## src/rtl/diag_input_sequencer.sv

```systemverilog
// diag_input_sequencer: byte-stream front end for the binary-diagnostic solver.
// Assembles ASCII '0'/'1' lines into DIGITS-bit words, feeds them to the
// solver one per EMIT cycle, then captures the solver's solution at end of input.
module diag_input_sequencer #(
    parameter int DIGITS = 12
) (
    input  logic              clk,
    input  logic              reset,
    input  logic              start,
    input  logic [7:0]        in_data,
    input  logic              in_valid,
    input  logic              in_last,
    output logic              in_ready,
    output logic              solver_reset,
    output logic              solver_enable,
    output logic [DIGITS-1:0] solver_value,
    input  logic [31:0]       solver_solution,
    output logic [31:0]       result,
    output logic [31:0]       lines,
    output logic              done,
    output logic              error
);

    localparam int            CW   = $clog2(DIGITS + 1);
    localparam logic [CW-1:0] FULL = CW'(DIGITS);

    localparam logic [7:0] CH_0  = 8'h30;
    localparam logic [7:0] CH_1  = 8'h31;
    localparam logic [7:0] CH_LF = 8'h0A;
    localparam logic [7:0] CH_CR = 8'h0D;

    typedef enum logic [2:0] {
        S_CLEAR,
        S_COLLECT,
        S_EMIT,
        S_WAIT,
        S_DONE,
        S_ERROR
    } state_t;

    state_t            state_q, state_d;
    logic [DIGITS-1:0] shift_q, shift_d;
    logic [CW-1:0]     count_q, count_d;
    logic              last_q, last_d;
    logic [31:0]       lines_q, lines_d;
    logic [31:0]       result_q, result_d;

    // Per-byte decode scratch, only meaningful in COLLECT.
    logic              is_digit;
    logic              is_lf;
    logic              is_cr;
    logic              bad;
    logic              line_done;
    logic [CW-1:0]     cnt_n;
    logic [DIGITS-1:0] shf_n;

    // State and datapath registers; reset lands in CLEAR with everything zeroed.
    always_ff @(posedge clk or negedge reset) begin
        if (!reset) begin
            state_q  <= S_CLEAR;
            shift_q  <= '0;
            count_q  <= '0;
            last_q   <= 1'b0;
            lines_q  <= '0;
            result_q <= '0;
        end else begin
            state_q  <= state_d;
            shift_q  <= shift_d;
            count_q  <= count_d;
            last_q   <= last_d;
            lines_q  <= lines_d;
            result_q <= result_d;
        end
    end

    // Next-state logic: byte parsing in COLLECT, line emission, result capture.
    always_comb begin
        state_d   = state_q;
        shift_d   = shift_q;
        count_d   = count_q;
        last_d    = last_q;
        lines_d   = lines_q;
        result_d  = result_q;
        is_digit  = (in_data == CH_0) || (in_data == CH_1);
        is_lf     = (in_data == CH_LF);
        is_cr     = (in_data == CH_CR);
        bad       = 1'b0;
        line_done = 1'b0;
        cnt_n     = count_q;
        shf_n     = shift_q;

        if (start) begin
            // Clearing on entry keeps lines/result at zero for the whole CLEAR cycle.
            state_d  = S_CLEAR;
            shift_d  = '0;
            count_d  = '0;
            last_d   = 1'b0;
            lines_d  = '0;
            result_d = '0;
        end else begin
            unique case (state_q)
                S_CLEAR: begin
                    state_d = S_COLLECT;
                end

                S_COLLECT: begin
                    if (in_valid) begin
                        if (is_digit) begin
                            if (count_q == FULL) begin
                                bad = 1'b1;
                            end else begin
                                shf_n = {shift_q[DIGITS-2:0], in_data[0]};
                                cnt_n = count_q + CW'(1);
                            end
                        end else if (is_lf) begin
                            if (count_q == FULL) begin
                                line_done = 1'b1;
                            end else if (count_q != '0) begin
                                bad = 1'b1;
                            end
                        end else if (!is_cr) begin
                            bad = 1'b1;
                        end

                        shift_d = shf_n;
                        count_d = cnt_n;

                        // Malformed input wins over end-of-input handling.
                        if (bad) begin
                            state_d = S_ERROR;
                        end else if (in_last) begin
                            if (cnt_n == FULL) begin
                                state_d = S_EMIT;
                                last_d  = 1'b1;
                            end else if (cnt_n == '0) begin
                                state_d = S_WAIT;
                            end else begin
                                state_d = S_ERROR;
                            end
                        end else if (line_done) begin
                            state_d = S_EMIT;
                        end
                    end
                end

                S_EMIT: begin
                    lines_d = (lines_q == '1) ? lines_q : lines_q + 32'd1;
                    count_d = '0;
                    state_d = last_q ? S_WAIT : S_COLLECT;
                end

                S_WAIT: begin
                    // Solver has absorbed the last line by now; sample its answer.
                    result_d = solver_solution;
                    state_d  = S_DONE;
                end

                S_DONE: begin
                    state_d = S_DONE;
                end

                S_ERROR: begin
                    state_d = S_ERROR;
                end

                default: begin
                    state_d = S_CLEAR;
                end
            endcase
        end
    end

    // Outputs are pure state decodes so in_ready never depends on in_valid.
    always_comb begin
        in_ready      = (state_q == S_COLLECT);
        solver_reset  = (state_q == S_CLEAR);
        solver_enable = (state_q == S_EMIT);
        solver_value  = (state_q == S_EMIT) ? shift_q : '0;
        result        = result_q;
        lines         = lines_q;
        done          = (state_q == S_DONE);
        error         = (state_q == S_ERROR);
    end

endmodule

```

## config.mk

```make
export PLATFORM = ihp-sg13g2
export DESIGN_NAME = diag_input_sequencer
export DESIGN_NICKNAME = d
export VERILOG_FILES = /design/src/rtl/diag_input_sequencer.sv
export SDC_FILE = /design/constraint.sdc
export NUM_CORES = 1
export LEC_CHECK = 0
export BUFFER_PORTS_ARGS = -buffer_cell sg13g2_buf_4
export CAP_MARGIN = 20
export CORE_MARGIN = 20
export CORE_UTILIZATION = 40
export CTS_CLUSTER_DIAMETER = 80
export DETAILED_ROUTE_END_ITERATION = 10
export PLACE_DENSITY = 0.76
export SYNTH_ARGS = -nofsm -noshare
export SYNTH_HDL_FRONTEND = slang
export SYNTH_SLANG_ARGS = --single-unit
```

## constraint.sdc

```tcl
create_clock -name clk -period 1.5 [get_ports clk]
set_clock_uncertainty 0.2 [all_clocks]
set_input_delay 0.15 -clock clk [delete_from_list [all_inputs] [get_ports clk]]
set_output_delay 0.15 -clock clk [all_outputs]
set_load 0.05 [all_outputs]
```

==> flow_summary.toml <==
[cells_and_area]
num-fill-cells = 869
regArea_mm2 = 0.00416
fin_cells = 709
syn_to_final_growth_pct = 52.4
drive_gt1_share_pct = 29.9
layout.nets = 741
fin_util_pct = 62.7
multi_input_area_mm2 = 0.00287
antennaDiodeCount = 0

[drt]
vias = 4030
firstDrtPassIters = 4
drt_iter0_markers = 188
wl_metal4_um = 425
drc = 0
viasPerCell = 5.68
drt_wl_total_mm = 18.2
wl_metal3_mm = 7.41
final_antenna_net_count = 0
drt-wirelength-per-cell_um = 25.7
drt-metal2-wl_mm = 10.4

[sta]
finalMaxSlewViolations = 0
period_share_pct = 101
tns_ps = -8.41
fin_hold_ws_ps = 2.52
tightest_slew_ps = 231
fmax_mhz = 663
slew_headroom_pct = 90.8
layout_min_cycle_time_ps = 1510
hold_viol_final = 0
setup_viol = 1
setup_slack_ps = -8.41
rsz0062_at_grt = "yes"
drv_fanout = 1

[logic_synthesis]
synth_mux_area_share_pct = 0.246
yosys_warnings = 1
syn_nets = 479
synth_top_cell_by_area = "dfrbpq_1"
ys_ff_latch = 84
synth_area_per_cell_um2 = 17.0
netlist.area_leader.share_pct = 55.8
ys.flop_type = "dfrbpq_1"
syn_area_mm2 = 0.00737
yosysSeqAreaShare_pct = 55.8
synth_comb_area_leader = "simple AND/OR/NAND/NOR gates"
synth-xor-area-share_pct = 6.10
yosys.area_share.simple_pct = 23.4
synth_compound_area_share_pct = 8.62
ys_top_cells_by_area = "dfrbpq_1 (56%), xor2_1 (4.7%), a22oi_1 (4.7%), nor2_1 (4.3%), nand2_1 (3.7%)"
synthCells = 434
synth_cell_types = 32

[critical_path]
cp_max_fo = 8
rr_worst_depth = 10
cp.arrival_ps = 1520
worstPathRequired_ps = 1510
r2r_start = "state_q[0]"
start_kind = "register"
end_kind = "register"
crit_type = "register to register"
timing.rr.end = "lines[20]"
reg2reg_slack_ps = -8

[cts]
cts.sinks = 84
cts_root_buf = "buf_4"
htreeDepth = 4
cts_max_path_buffers = 2
numCtsBuffers = 17
clk_pin_slew_worst_paths_ps = 40
cts_tree = "done"
clk_latency_ps = 330

[power_and_ir_drop]
irDropWorstVdd_mv = 10.9
power.density_mw_per_mm2 = 431
combPwrFrac_pct = 6.7
clockPowerShare_pct = 30.3
internal_power_mw = 4.07
switching_share_pct = 15.8
cellLeakagePower_nw = 518
p_seq_share_pct = 63.1
p_sw_mw = 0.767
fin_total_pwr_mw = 4.84

[global_route]
antenna_found_initial = 0
grt_pass1_wl_mm = 27.7
grt_usage_pct = 7.85
grt_pass1_vias = 4052
overflow = 0
grt_max_degree = 17

[place]
hpwl_mm = 13.5
gp_congestion = 0.561
io_buffers = 125
dpl.cell_count = 610

[floorplanning]
die_w_um = 176
core_area_mm2 = 0.0179
row_count = 35
die_y_um = 176
io-pin-count = 126
die-area_mm2 = 0.0309
tap_cells = 0
initial_core_util_pct = 41.2

[min_path]
hold_end = "state_q[1]"
holdPathStages = 6
min_from = "in_data[7]"
holdCritPathClass = "input port to register"

[status]
violations = "fanout limit, setup timing"
status = "finished with violations"

[run]
drv_cap = 0
==> cell families after synthesis <==
kind of cell | after synthesis
xor+xnor | 31
buf+inv | 64
simple gates | 192
mux | 1
flops | 84
compound gates | 62
==> power groups by stage <==
stage / registers, mW / clock network, mW / logic [mW]
CTS: 3.05 / 1.49 / 0.296
global route: 3.05 / 1.58 / 0.348
floorplan: 3.09 / 0 / 0.0819
global placement: 3.09 / 0 / 0.221
finish: 3.05 / 1.46 / 0.323
detailed placement: 3.09 / 0 / 0.225
==> through the flow <==
stage          area [um^2]  setup WS, ps
2_1_floorplan         7470         -38.2
3_3_place_gp          9620          5.08
3_5_place_dp          9620         -14.7
4_1_cts              10900        -0.841
5_1_grt              11200         -79.6
6_report             11200         -8.41
==> cell type report <==
class / instances / share of cell area [%]
repair buffers: 266 / 31.1
clock buffers: 20 / 3.68
inverters: 41 / 1.99
flip-flops and latches: 84 / 37.0
clock inverters: 12 / 0.581
multi-input cells: 286 / 25.6
==> worst max-delay path, stage by stage (launching register included) <==
cell,delay [ps]
dfrbpq_2,200
nor2_2,80
buf_2,90
buf_8,70
nand4_1,110
buf_4,110
nor3_2,110
buf_8,110
nand4_1,120
xor2_1,130
nor2_1,70
==> layer usage <==
layer	vias to the layer above	track usage (%)	share of wire, %
Metal1	2080	-	-
Metal2	1852	21.1	57
Metal4	2	0.0294	2.3
Metal5	-	0	0.0055
Metal3	96	11.5	41
==> synthesized netlist by cell type (2+ instances only) <==
cell type / count
buf_2: 4
nor2_2: 2
nor2_1: 44
buf_4: 4
nand3_1: 23
buf_1: 15
inv_1: 41
and4_1: 8
xor2_1: 24
nand2b_1: 2
nor2b_1: 3
nand4_1: 13
a221oi_1: 2
nor3_1: 18
a21oi_1: 7
dfrbpq_1: 84
and3_1: 4
a22oi_1: 32
nand2_1: 38
nand3b_1: 2
xnor2_1: 7
or2_1: 3
and2_1: 23
o21ai_1: 20
nor4_1: 4
==> cell usage in the layout (no fill, tap or decap), types with 13 or more instances in the layout <==
cell type	Yosys	layout
a22oi_1	32	32
and2_1	23	21
buf_1	15	76
buf_2	4	18
buf_4	4	118
buf_8	0	34
dfrbpq_1	84	60
dfrbpq_2	0	24
dlygate4sd3_1	0	39
inv_1	41	53
nand2_1	38	36
nand3_1	23	23
nand4_1	13	13
nor2_1	44	42
nor3_1	18	16
o21ai_1	20	20
xor2_1	24	24
==> worst max path at each step <==
stage	startpoint	endpoint	slack (ps)	cells after the start
finish	state_q[0]	lines[20]	-8	10
global route	lines[11]	lines[4]	-80	6
CTS	state_q[2]	lines[22]	-0.8	8
detailed placement	lines[20]	lines[1]	-10	7
global placement	lines[20]	lines[4]	5	7
floorplan	lines[19]	lines[16]	-40	9
==> registers in the layout, indices dropped and copies added (netlist names) <==
name	cells
last_q	1
result	32
state_q	3
shift_q	12
count_q	4
lines	32
==> repair_timing <==
action                                  CTS  global route
hold buffers                             39             0
hold endpoints to repair                 71             0
resized for setup                        26            15
setup buffers                             3            25
pin swaps                                 5            17
endpoints found under the setup margin   19            46
No activity file was read; power rests on OpenSTA's default activity.
